--- config.mk ---
export PLATFORM = ihp-sg13g2
export DESIGN_NAME = lib_voq_requester
export DESIGN_NICKNAME = d
export VERILOG_FILES = /design/src/rtl/lib_voq_requester.sv
export SDC_FILE = /design/constraint.sdc
export NUM_CORES = 1
export LEC_CHECK = 0
export BUFFER_PORTS_ARGS = -buffer_cell sg13g2_buf_1
export CORE_ASPECT_RATIO = 0.5
export CORE_MARGIN = 20
export CORE_UTILIZATION = 39
export DETAILED_ROUTE_END_ITERATION = 12
export GPL_ROUTABILITY_DRIVEN = 0
export SLEW_MARGIN = 40
export SYNTH_ARGS = -nofsm -noshare
export SYNTH_HDL_FRONTEND = slang
export SYNTH_SLANG_ARGS = --single-unit
--- constraint.sdc ---
create_clock -name clk -period 2.1 [get_ports clk]
set_clock_uncertainty 0.15 [all_clocks]
set_input_delay 0.42 -clock clk [delete_from_list [all_inputs] [get_ports clk]]
set_output_delay 0.42 -clock clk [all_outputs]
set_load 0.01 [all_outputs]
--- src/rtl/lib_voq_requester.sv ---
// Virtual output queues: M FIFOs of DEPTH x WIDTH, non-empty VOQs request the allocator, one pop per grant.
// Dequeued data appears 1 cycle after the grant; o_full gives upstream flow control, enqueue to a full VOQ drops and flags o_error.
module lib_voq_requester #(
  parameter int M     = 4,
  parameter int DEPTH = 8,
  parameter int WIDTH = 32
) (
  input  logic                 clk,
  input  logic                 reset,
  input  logic [WIDTH-1:0]     i_data,
  input  logic                 i_data_val,
  input  logic [$clog2(M)-1:0] i_data_dest,
  output logic [0:M-1]         o_full,
  output logic [0:M-1]         o_request,
  input  logic [0:M-1]         i_grant,
  output logic [WIDTH-1:0]     o_data,
  output logic                 o_data_val,
  output logic [$clog2(M)-1:0] o_data_dest,
  output logic                 o_error
);

  localparam int DW = $clog2(M);
  localparam int PW = $clog2(DEPTH);
  localparam int CW = PW + 1;

  logic [WIDTH-1:0] mem    [M][DEPTH];
  logic [PW-1:0]    rd_ptr [M];
  logic [PW-1:0]    wr_ptr [M];
  logic [CW-1:0]    cnt    [M];

  logic [0:M-1]  push;
  logic [0:M-1]  pop;
  logic          pop_vld;
  logic [DW-1:0] pop_idx;
  logic          dest_ok;
  logic          err_set;

  always_comb begin
    for (int j = 0; j < M; j++) begin
      o_request[j] = (cnt[j] != '0);
      o_full[j]    = (cnt[j] == CW'(DEPTH));
    end
  end

  assign dest_ok = ({1'b0, i_data_dest} < (DW+1)'(M));

  always_comb begin
    push    = '0;
    pop     = '0;
    pop_vld = 1'b0;
    pop_idx = '0;
    // Descending scan so the lowest-index granted non-empty VOQ wins.
    for (int j = M - 1; j >= 0; j--) begin
      if (i_grant[j] && o_request[j]) begin
        pop_vld = 1'b1;
        pop_idx = DW'(j);
      end
    end
    for (int j = 0; j < M; j++) begin
      pop[j] = pop_vld && (pop_idx == DW'(j));
    end
    if (i_data_val && dest_ok && !o_full[i_data_dest]) begin
      push[i_data_dest] = 1'b1;
    end
    err_set = (i_data_val && (!dest_ok || o_full[i_data_dest]))
            || (|(i_grant & ~o_request))
            || ($countones(i_grant) > 1);
  end

  always_ff @(posedge clk or posedge reset) begin
    if (reset) begin
      for (int j = 0; j < M; j++) begin
        rd_ptr[j] <= '0;
        wr_ptr[j] <= '0;
        cnt[j]    <= '0;
      end
      o_data_val  <= 1'b0;
      o_data      <= '0;
      o_data_dest <= '0;
      o_error     <= 1'b0;
    end else begin
      for (int j = 0; j < M; j++) begin
        if (push[j]) wr_ptr[j] <= wr_ptr[j] + 1'b1;
        if (pop[j])  rd_ptr[j] <= rd_ptr[j] + 1'b1;
        if (push[j] && !pop[j])      cnt[j] <= cnt[j] + 1'b1;
        else if (!push[j] && pop[j]) cnt[j] <= cnt[j] - 1'b1;
      end
      o_data_val <= pop_vld;
      if (pop_vld) begin
        o_data      <= mem[pop_idx][rd_ptr[pop_idx]];
        o_data_dest <= pop_idx;
      end
      if (err_set) o_error <= 1'b1;
    end
  end

  // Storage is deliberately left out of reset.
  always_ff @(posedge clk) begin
    for (int j = 0; j < M; j++) begin
      if (push[j]) mem[j][wr_ptr[j]] <= i_data;
    end
  end

endmodule

-- Word-level counts from Yosys, hierarchy flattened
Memory sizes are Yosys's and may differ from the RTL's.
Index checks and enable logic that the tools add are counted.
- bits in registers: 76
- latch bits: 0
- memory bits (writable): 1024
- bits in read-only memories: 0
- input bits: 41
- output and inout port bits: 44
- word-level logic and storage cells: 165
- memories: 1
- memory list (name ; words ; width ; rd ports ; clocked after Yosys merged registers in ; wr ports ; RTL line ; text):
    mem ; 4 ; 256 ; 1 ; 0 ; 1 ; 26 ; logic [WIDTH-1:0] mem [M][DEPTH];
- add/subtract/negate cells: 19
- $mul: 0
- div/mod/pow operators: 0
- order comparisons: 13
- eq/ne operators: 7
- shift operators: 0
- muxes and demuxes: 53
- bitwise operators: 9
- reductions and logical operators: 47
- operator list (kind ; count):
    $mux W256 ; 10
    $reduce_or A256 Y1 ; 3
    $demux W32 S3 ; 4
    $mux W32 ; 6
    $bmux W32 S3 ; 1
    $mux W4 ; 9
    $add A3 B1 Y3 const B ; 8
    $logic_and A1 B1 Y1 ; 23
    $ge A4 B4 Y1 const B ; 5
    $not A3 Y4 ; 5
    $add A4 B1 Y4 const B ; 4
    $eq A4 B4 Y1 const B ; 4
    $lt A4 B1 Y1 const B ; 4
    $reduce_bool A4 Y1 ; 4
    $sub A4 B1 Y4 const B ; 4
    $mux W2 ; 7
    $mux W1 ; 11
    $logic_not A1 Y1 ; 9
    $reduce_bool A2 Y1 ; 4
    $bmux W3 S2 ; 1
    $ge A3 B3 Y1 const B ; 2
    $mux W3 ; 2
    $not A2 Y3 ; 2
    $add A1 B1 Y2 ; 2
    12 further kinds ; 14

-- Longest topological paths before layout
Gate-level depths: netlist of the first run.
- word-level depth: 14
- gate-level depth with buffers: 16
- depth with buffers taken out: 9

-- Worst setup path after synthesis of the first run
No wires, ideal clock.
- path type: reg2reg
- start point: register cnt[4] (netlist bit)
- end point: register o_data[0]
- setup time: 0.127 ns
- arrival: 1.729 ns
- data required time: 1.823 ns
- path slack: 0.094 ns
- cell stages (with the launch flop): 16
- buffers on the path: 7
- period minus slack after synthesis: 2.006 ns
- cell sequence: dfrbpq_1 -> buf_16 -> or4_1 -> buf_4 -> and2_1 -> buf_8 -> a221oi_1 -> or2_1 -> buf_8 -> buf_16 -> a22oi_1 -> buf_8 -> buf_16 -> a221oi_1 -> a22oi_1 -> o21ai_1
- cells in the longest elaborated chain, start to end: 13
- elaborated cells on any way between the ends: 17
- classes of those cells: mux (12); bitwise (2); reduce/logical (2); memory (1)
- RTL lines (what ; RTL line ; text):
    start: declaration ; 29 ; logic [CW-1:0] cnt [M];
    start signal: indexed assignment ; 85 ; if (push[j] && !pop[j]) cnt[j] <= cnt[j] + 1'b1;
    start signal: indexed assignment ; 86 ; else if (!push[j] && pop[j]) cnt[j] <= cnt[j] - 1'b1;
    $reduce_bool A4 Y1 (*) ; 40 ; o_request[j] = (cnt[j] != '0);
    $logic_and A1 B1 Y1 (*) ; 54 ; if (i_grant[j] && o_request[j]) begin
    $mux W2 (3 in series) ; 54 ;
    $not A2 Y3 (not written as such) ; 90 ; o_data <= mem[pop_idx][rd_ptr[pop_idx]];
    $bmux W3 S2 ; 90 ;
    $mux W3 (not written as such) (2 in series) ; 90 ;
    $not A3 Y4 (not written as such) ; 90 ;
    $bmux W32 S3 ; 90 ;
    $mux W32 (not written as such) (2 in series) ; 90 ;
    end signal: assignment ; 90 ;
    end: declaration ; 16 ; output logic [WIDTH-1:0] o_data,
Every way passes the cells marked *; elsewhere a longest branch is shown, timed or not. The select of a mux whose other input is x is not followed.
A chain may end at the register's enable or synchronous reset.

-- Final worst setup path of the first run
- start point: register cnt[4] (netlist bit)
- end point: register o_data[2]
The elaborated chain is that of the path after synthesis.

==> results of run 1 <==
[final timing paths]
check / startpoint / to / slack (ns) / cells past startpoint
worst min register to register: rd_ptr[2] / rd_ptr[2] / 0.14 / 1
worst max-delay path: cnt[4] / o_data[2] / -0.28 / 13
max in group asynchronous: reset / o_data[6] / 0.74 / 5
worst min-delay path: i_data[21] / mem[2][21] / 0.09 / 2
min in group asynchronous: reset / o_data[9] / 0.48 / 2
worst max register to register: cnt[4] / o_data[2] / -0.28 / 13
[report_power, final]
group | internal [mW] | switching [mW] | total [mW]
Combinational | 11.2 | 9.51 | 20.7
Clock | 13.7 | 6.77 | 20.4
Sequential | 41.2 | 3.48 | 44.7
[critical path, cell delays in order, from the launching register on]
cell,delay (ns)
dfrbpq_1,0.17
or4_1,0.24
buf_2,0.10
and2_1,0.07
a221oi_1,0.29
buf_2,0.16
or2_1,0.10
buf_8,0.09
buf_8,0.08
nand3_1,0.22
buf_8,0.16
a221oi_1,0.19
a221oi_1,0.09
a21o_1,0.15
[per-stage QoR]
| stage | cells | TNS (ns) | hold slack (ns) |
|---|---|---|---|
| global route | 5796 | -11.45 | 0.00996 |
| finish | 5796 | -6.36 | 0.0908 |
| global placement | 5540 | -11.83 | 0.124 |
| CTS | 5763 | -5.97 | 0.0123 |
| floorplan | 5145 | 0 | 0.111 |
| detailed placement | 5542 | -14.72 | 0.127 |
[logic make-up after synthesis]
group,count (synthesis),synth area share (%)
AO/OA/AOI/OAI,629,7.92
XOR/XNOR,40,0.621
buffers and inverters,592,6.21
flip-flops,1100,57.6
multiplexers,1101,21.4
other,1,0.00776
AND/OR/NAND/NOR,659,6.20
[layer usage]
metal	global-route usage, %	vias to the layer above	share of wire, %
Metal1	-	18100	-
Metal2	22.2	17500	49
Metal3	17.0	844	48
Metal4	0.181	10	2.8
Metal5	0	-	0.033
[registers in the layout (all words and copies together), names as in the netlist]
signal and cells:
o_data_dest 2, o_data 32, mem 1024, o_error 1, rd_ptr 12, wr_ptr 12
o_data_val 1, cnt 16
[cell type report]
cell class	count	area, um^2	area share, %
sequential	1100	53900	46.2
tie	1024	7430	6.37
multi-input combinational	2429	33900	29.1
clock inverter	1	10.9	0.00934
clock buffer	197	8940	7.66
inverter	78	430	0.369
antenna	1	5.44	0.00467
timing repair buffer	966	12000	10.3
[cell usage after synthesis (all sizes together)]
master / n / area (um^2)
a21o: 35 / 445
a21oi: 25 / 227
a221oi: 237 / 3440
a22oi: 160 / 1740
and2: 75 / 680
and3: 28 / 356
and4: 1 / 14.5
buf: 514 / 5380
dfrbpq: 1100 / 53900
inv: 78 / 430
mux2: 1100 / 20000
mux4: 1 / 38.1
nand2: 239 / 1750
nand2b: 4 / 36.3
nand3: 166 / 1510
nand4: 56 / 610
nor2: 20 / 156
nor2b: 4 / 36.3
nor3: 22 / 207
nor4: 9 / 109
o21ai: 172 / 1560
or2: 30 / 272
or3: 2 / 25.4
or4: 3 / 43.5
tiehi: 1 / 7.26
xnor2: 34 / 494
xor2: 6 / 87.1
[what timing repair did]
| item | in CTS | in global routing |
|---|---|---|
| pin swaps | 51 | 51 |
| resized for setup | 59 | 64 |
| endpoints found under the setup margin | 79 | 476 |
| endpoints found under the hold margin | 3 | 0 |
| setup buffers | 27 | 37 |
| hold buffers | 1 | 0 |
==> results.sh, run 1 <==
export IMPL_outcome="complete, but fails checks"
export IMPL_violations="max-fanout violations, negative setup slack"
export IMPL_end_kind="register"
export IMPL_p_total_mw=85.9
export IMPL_die_w_um=732
export IMPL_worstSetupPathType="register to register"
export IMPL_num_rows=90
export IMPL_pin_count=85
export IMPL_setup_ws_ns=-0.281
export IMPL_synth_seq_cells=1100
export IMPL_yosysUniqueCellTypes=36
export IMPL_drive_above_1_share_pct=12.1
export IMPL_htree_levels=5
export IMPL_rsz0062_at_grt="yes"
export IMPL_final_cell_mix="1100 x mux2_1, 1100 x dfrbpq_1, 1024 x tiehi, 492 x buf_1, 237 x a221oi_1"
export IMPL_cts_buffers=187
export IMPL_overflow=0
export IMPL_p_leak_nw=8370
export IMPL_place_ws_ns=-0.470
export IMPL_avgSynthCellArea_um2=22.7
export IMPL_metal4_wirelength_mm=6.07
export IMPL_period_share_pct=113
export IMPL_grt_total_usage_pct=9.72
export IMPL_cts_root_buffer="buf_16"
export IMPL_final_util_pct=49.5
export IMPL_yosysWarnings=1
export IMPL_critPathMaxFanout=8
export IMPL_peakVddDrop_uv=23500
export IMPL_drt_metal2_wl_mm=108
export IMPL_dr_pass1_iters=5
export IMPL_final_setup_viol_count=32
export IMPL_grt_max_degree=17
export IMPL_drc=0
export IMPL_drv_fanout=1
export IMPL_hpwl_mm=166
export IMPL_taps=0
export IMPL_crit_arrival_ns=2.54
export IMPL_antenna_found_initial=2
export IMPL_wire_per_inst_um=37.7
export IMPL_core_mm2=0.235
export IMPL_antenna_left=0
export IMPL_slew_headroom_pct=80.9
export IMPL_maxCapViolations=0
export IMPL_period_minus_slack_ns=2.38
export IMPL_via_per_inst=6.29
export IMPL_final_nets=5827
export IMPL_wl_metal3_mm=105
export IMPL_worst_pin_slew_ns=0.478
export IMPL_startpoint_type="register"
export IMPL_grt_pass1_vias=38600
export IMPL_syn_to_final_growth_pct=24.7
export IMPL_synthCells=4122
export IMPL_worstPathRequired_ns=2.26
export IMPL_drt_iter0_drc=2029
export IMPL_clock_path_buffers=4
export IMPL_io_buffers=84
export IMPL_clock_sinks=1100
export IMPL_ys_seq_area_share_pct=57.6
export IMPL_dieHeight_um=386
export IMPL_die_area_mm2=0.283
export IMPL_syn_area_mm2=0.0935
export IMPL_finalMaxSlewViolations=0
export IMPL_hold_viol=0
export IMPL_dpl_instance_area_mm2=0.106
export IMPL_fill_cells=12500
export IMPL_power_density_mw_per_mm2=736
export IMPL_grt_pass1_wl_mm=317
export IMPL_cts_clk_slew_worst_paths_ns=0.02
export IMPL_max_freq_ghz=0.420
export IMPL_finalInstanceArea_mm2=0.117
export IMPL_cts_tree="done"
export IMPL_initial_utilization_pct=39.7
export IMPL_hold_class="input pin to register"
export IMPL_wirelength_mm=219
export IMPL_clk_latency_ns=0.43
export IMPL_via_count=36500
No activity file was read; power rests on OpenSTA's default activity.
==> run 2: changes to the inputs <==
--- a/config.mk
+++ b/config.mk
@@ -6,11 +6,15 @@
 export NUM_CORES = 1
 export LEC_CHECK = 0
 export BUFFER_PORTS_ARGS = -buffer_cell sg13g2_buf_1
+export CELL_PAD_IN_SITES_DETAIL_PLACEMENT = 1
+export CELL_PAD_IN_SITES_GLOBAL_PLACEMENT = 2
 export CORE_ASPECT_RATIO = 0.5
 export CORE_MARGIN = 20
 export CORE_UTILIZATION = 39
 export DETAILED_ROUTE_END_ITERATION = 12
 export GPL_ROUTABILITY_DRIVEN = 0
+export HOLD_SLACK_MARGIN = 0.12
+export PLACE_DENSITY_LB_ADDON = 0.1
 export SLEW_MARGIN = 40
 export SYNTH_ARGS = -nofsm -noshare
 export SYNTH_HDL_FRONTEND = slang
==> results.sh, run 2 (synthesis results as in run 1) <==
export IMPL_whs_ns=0.148
export IMPL_dieHeight_um=386
export IMPL_final_nets=5915
export IMPL_worstSetupPathType="register to register"
export IMPL_setup_ws_ns=-0.269
export IMPL_reg2reg_depth=13
export IMPL_hold_viol=0
export IMPL_io_buffers=84
export IMPL_grt_pass1_wl_mm=353
export IMPL_rsz0062_at_grt="yes"
export IMPL_drive_above_1_share_pct=13.0
export IMPL_worst_r2r_setup_slack_ns=-0.27
export IMPL_pin_count=85
export IMPL_violations="max-fanout violations, negative setup slack"
export IMPL_period_minus_slack_ns=2.37
export IMPL_grt_max_degree=17
export IMPL_critPathMaxFanout=6
export IMPL_fill_cells=14100
export IMPL_finalInstanceArea_mm2=0.120
export IMPL_final_setup_viol_count=32
export IMPL_cts_root_buffer="buf_16"
export IMPL_p_comb_share_pct=25.3
export IMPL_p_leak_nw=7760
export IMPL_crit_buf_inv=5
export IMPL_outcome="complete, but fails checks"
export IMPL_drt_iter0_drc=1704
export IMPL_slew_headroom_pct=79.6
export IMPL_holdPathStages=1
export IMPL_via_count=36000
export IMPL_maxCapViolations=0
export IMPL_grt_pass1_vias=40300
export IMPL_max_freq_ghz=0.422
export IMPL_cts_buffers=187
export IMPL_hp_start="rd_ptr[5]"
export IMPL_drv_fanout=1
export IMPL_finalMaxSlewViolations=0
export IMPL_min_to="rd_ptr[5]"
export IMPL_worst_pin_slew_ns=0.512
export IMPL_crit_slowest_cell="a221oi_1"
export IMPL_clock_path_buffers=4
export IMPL_worstPathRequired_ns=2.26
export IMPL_intPower_mw=66.7
export IMPL_crit_arrival_ns=2.53
export IMPL_antenna_left=0
export IMPL_max_stage_delay_ns=0.26
export IMPL_swShare_pct=23.5
export IMPL_final_common_cell="dfrbpq_1"
export IMPL_htree_levels=5
export IMPL_worstReg2RegStart="cnt[5]"
export IMPL_rr_endpoint="o_data[4]"
export IMPL_startpoint_type="register"
export IMPL_cts_tree="done"
export IMPL_diodes=0
export IMPL_period_share_pct=113
export IMPL_via_per_inst=6.11
export IMPL_grt_total_usage_pct=11.1
export IMPL_p_seq_share_pct=51.2
export IMPL_hpwl_mm=190
export IMPL_clk_latency_ns=0.44
export IMPL_antenna_found_initial=2
export IMPL_die_w_um=732
export IMPL_cts_clk_slew_worst_paths_ns=0.02
export IMPL_drc=0
export IMPL_end_kind="register"
export IMPL_taps=0
export IMPL_p_total_mw=87.3
export IMPL_core_mm2=0.235
export IMPL_p_sw_mw=20.5
export IMPL_dpl_instance_area_mm2=0.109
export IMPL_syn_to_final_growth_pct=27.9
export IMPL_initial_utilization_pct=39.7
export IMPL_power_density_mw_per_mm2=730
export IMPL_hold_class="register to register"
export IMPL_clock_sinks=1100
export IMPL_p_clk_share_pct=23.6
export IMPL_num_rows=90
export IMPL_overflow=0
export IMPL_dr_pass1_iters=5
export IMPL_die_area_mm2=0.283
export IMPL_cp_top_family="compound AO/OA/AOI/OAI gates"
export IMPL_wirelength_mm=248
export IMPL_peakVddDrop_uv=31100
export IMPL_wire_per_inst_um=42.1
export IMPL_largest_reg_flops=1024
export IMPL_cp_cell_sequence="or4_1 > buf_2 > and2_2 > a221oi_1 > buf_2 > o21ai_1 > buf_8 > buf_16 > buf_8 > mux2_1 > a221oi_1 > or2_1 > o21ai_1"
export IMPL_final_cell_mix="1100 x dfrbpq_1, 1099 x mux2_1, 1024 x tiehi, 504 x buf_1, 270 x buf_16"
[run 2: area by class of cell]
type	instances	area [um^2]	area share, %
Sequential cell	1100	53900	45.0
Multi-Input combinational cell	2429	33900	28.3
Timing Repair Buffer	1054	15000	12.5
Clock buffer	197	8940	7.47
Tie cell	1024	7430	6.21
Inverter	78	435	0.364
Clock inverter	1	10.9	0.00910
[run 2: worst max-delay path by stage]
stage                     startpoint         to  slack [ns]  depth (start not counted)
final                         cnt[5]  o_data[4]       -0.27                         13
after detailed placement      cnt[4]  o_data[8]       -0.55                         14
after floorplan                reset     cnt[0]       0.001                          1
after CTS                     cnt[7]  o_data[8]       -0.26                         11
after global placement    i_grant[2]  o_data[8]       -0.50                         14
after global routing          cnt[5]  o_data[7]       -0.38                         12
[run 2: worst register-to-register path: cells and delay by family, from the launching register on]
| kind | cells | stage delay, ns |
|---|---|---|
| flops | 1 | 0.18 |
| buf+inv | 5 | 0.56 |
| compound gates | 4 | 0.69 |
| simple gates | 3 | 0.56 |
| mux | 1 | 0.12 |
[run 2: timing repair]
item,4_1_cts,5_1_grt
hold endpoints to repair,62,1
hold buffers,20,1
pin swaps,80,47
gates resized for setup,115,62
setup buffers,44,21
endpoints found under the setup margin,55,377
[run 2: power groups by stage]
stage	clock network [mW]	logic (mW)	registers, mW
6_report	20.6	22.0	44.6
5_1_grt	21.5	23.8	45.3
2_1_floorplan	0	13.0	43.4
3_3_place_gp	0	20.1	44.6
3_5_place_dp	0	20.4	44.9
4_1_cts	20.7	21.7	44.7
[run 2: per-stage QoR]
step	utilization, %	instances	TNS, ns	setup slack, ns
finish	50.8	5883	-6.12	-0.269
global route	50.8	5883	-10.37	-0.379
CTS	50.6	5866	-5.62	-0.259
detailed placement	46.1	5616	-27.56	-0.547
global placement	46.1	5616	-21.97	-0.504
floorplan	-	5145	0	0.000961
[run 2: per-layer routing]
metal   track usage [%]  vias up  wire (um)
Metal2             23.8    17300     118000
Metal1                -    18300          -
Metal3             20.8      369     127000
Metal5                0        -         30
Metal4           0.0595        8       2450
==> run 3: changes to the inputs <==
==> constraint.sdc (replaced) <==
create_clock -name clk -period 2.7 [get_ports clk]
set_clock_uncertainty 0.15 [all_clocks]
set_input_delay 0.54 -clock clk [delete_from_list [all_inputs] [get_ports clk]]
set_output_delay 0.54 -clock clk [all_outputs]
set_load 0.01 [all_outputs]
==> results.sh, run 3 (synthesis results as in run 1) <==
export IMPL_die_area_mm2=0.283
export IMPL_dr_pass1_iters=5
export IMPL_finalInstanceArea_mm2=0.112
export IMPL_worstPathRequired_ns=2.85
export IMPL_finalMaxSlewViolations=0
export IMPL_drt_iter0_drc=1463
export IMPL_p_leak_nw=8040
export IMPL_via_per_inst=6.20
export IMPL_antenna_left=0
export IMPL_worst_pin_slew_ns=0.435
export IMPL_diodes=0
export IMPL_dieHeight_um=386
export IMPL_overflow=0
export IMPL_outcome="complete, but fails checks"
export IMPL_final_cell_mix="1100 x mux2_1, 1100 x dfrbpq_1, 1024 x tiehi, 567 x buf_1, 237 x a221oi_1"
export IMPL_initial_utilization_pct=39.7
export IMPL_p_sw_mw=15.5
export IMPL_drive_above_1_share_pct=8.57
export IMPL_via_count=35200
export IMPL_grt_max_degree=17
export IMPL_io_buffers=84
export IMPL_dp_cells=5462
export IMPL_intPower_mw=49.7
export IMPL_taps=0
export IMPL_final_nets=5704
export IMPL_htree_levels=5
export IMPL_violations="max-fanout violations"
export IMPL_cts_tree="done"
export IMPL_worstSetupPathType="register to register"
export IMPL_grt_pass1_wl_mm=346
export IMPL_dpl_instance_area_mm2=0.103
export IMPL_p_comb_share_pct=22.2
export IMPL_hold_class="register to register"
export IMPL_num_rows=90
export IMPL_critPathMaxFanout=8
export IMPL_end_kind="register"
export IMPL_grt_pass1_vias=39200
export IMPL_clock_sinks=1100
export IMPL_final_setup_viol_count=0
export IMPL_syn_to_final_growth_pct=20.1
export IMPL_clk_latency_ns=0.43
export IMPL_largest_reg_flops=1024
export IMPL_wirelength_mm=244
export IMPL_hold_viol=0
export IMPL_clock_path_buffers=4
export IMPL_p_seq_share_pct=53.3
export IMPL_maxCapViolations=0
export IMPL_cts_buffers=187
export IMPL_pin_count=85
export IMPL_die_w_um=732
export IMPL_startpoint_type="register"
export IMPL_period_share_pct=94.6
export IMPL_p_clk_share_pct=24.5
export IMPL_crit_arrival_ns=2.71
export IMPL_fill_cells=14600
export IMPL_cts_root_buffer="buf_16"
export IMPL_final_util_pct=47.7
export IMPL_slew_headroom_pct=82.7
export IMPL_core_mm2=0.235
export IMPL_period_minus_slack_ns=2.55
export IMPL_peakVddDrop_uv=18300
export IMPL_hpwl_mm=186
export IMPL_drv_fanout=1
export IMPL_drc=0
export IMPL_max_freq_ghz=0.392
export IMPL_grt_total_usage_pct=10.9
export IMPL_swShare_pct=23.8
export IMPL_antenna_found_initial=6
export IMPL_wire_per_inst_um=43.0
export IMPL_power_density_mw_per_mm2=581
export IMPL_cts_clk_slew_worst_paths_ns=0.03
export IMPL_fin_cells=5672
run 3: layer usage:
metal   vias up  wire length, um  global-route usage (%)
Metal1    17800                -                       -
Metal4        9             2700                  0.0812
Metal2    17000           116000                    23.2
Metal5        -               90                       0
Metal3      365           126000                    20.6
run 3: worst paths after layout:
kind,startpoint,to,cells past startpoint,slack [ns]
max in group asynchronous,reset,o_data[15],4,1.37
worst min register to register,rd_ptr[8],rd_ptr[8],1,0.14
min in group asynchronous,reset,rd_ptr[3],2,0.53
worst max register to register,cnt[6],o_data[28],10,0.15
worst min-delay path,rd_ptr[8],rd_ptr[8],1,0.14
worst max-delay path,cnt[6],o_data[28],10,0.15
run 3: cell type report:
type | count | area (um^2) | area share (%)
tie cells | 1024 | 7430 | 6.62
flip-flops and latches | 1100 | 53900 | 48.0
clock inverters | 1 | 10.9 | 0.00969
multi-input cells | 2429 | 33800 | 30.1
repair buffers | 843 | 7810 | 6.95
clock buffers | 197 | 8940 | 7.96
inverters | 78 | 430 | 0.383
run 3: stage by stage:
stage | total power, mW | hold slack, ns | setup WS (ns) | setup TNS [ns]
floorplan | 43.8 | 0.111 | 0.481 | 0
global placement | 49.0 | 0.127 | -0.0643 | -0.413
detailed placement | 49.3 | 0.138 | -0.113 | -0.843
CTS | 65.4 | 0.128 | 0.0207 | 0
global route | 67.9 | 0.140 | -0.0290 | -0.0428
finish | 65.3 | 0.141 | 0.147 | 0
run 3: power by group through the flow:
stage               clock network [mW]  logic (mW)  registers [mW]
global placement                     0        14.2            34.8
floorplan                            0        10.1            33.7
global route                      16.7        15.8            35.3
finish                            16.0        14.5            34.8
CTS                               16.1        14.5            34.8
detailed placement                   0        14.4            35.0
run 3: critical path, stage by stage (launching register included):
cell,delay (ns)
dfrbpq_1,0.22
or4_1,0.30
and2_1,0.13
a221oi_1,0.31
or2_2,0.29
nand2_2,0.15
buf_8,0.14
buf_1,0.24
a221oi_1,0.26
o21ai_1,0.12
a21o_1,0.13
run 3: what timing repair did:
action                                  4_1_cts  5_1_grt
gates resized for setup                       4        5
setup buffers                                 0        8
hold buffers                                  4        0
endpoints found under the setup margin        5       53
hold endpoints to repair                      9        0
pin swaps                                     0        6
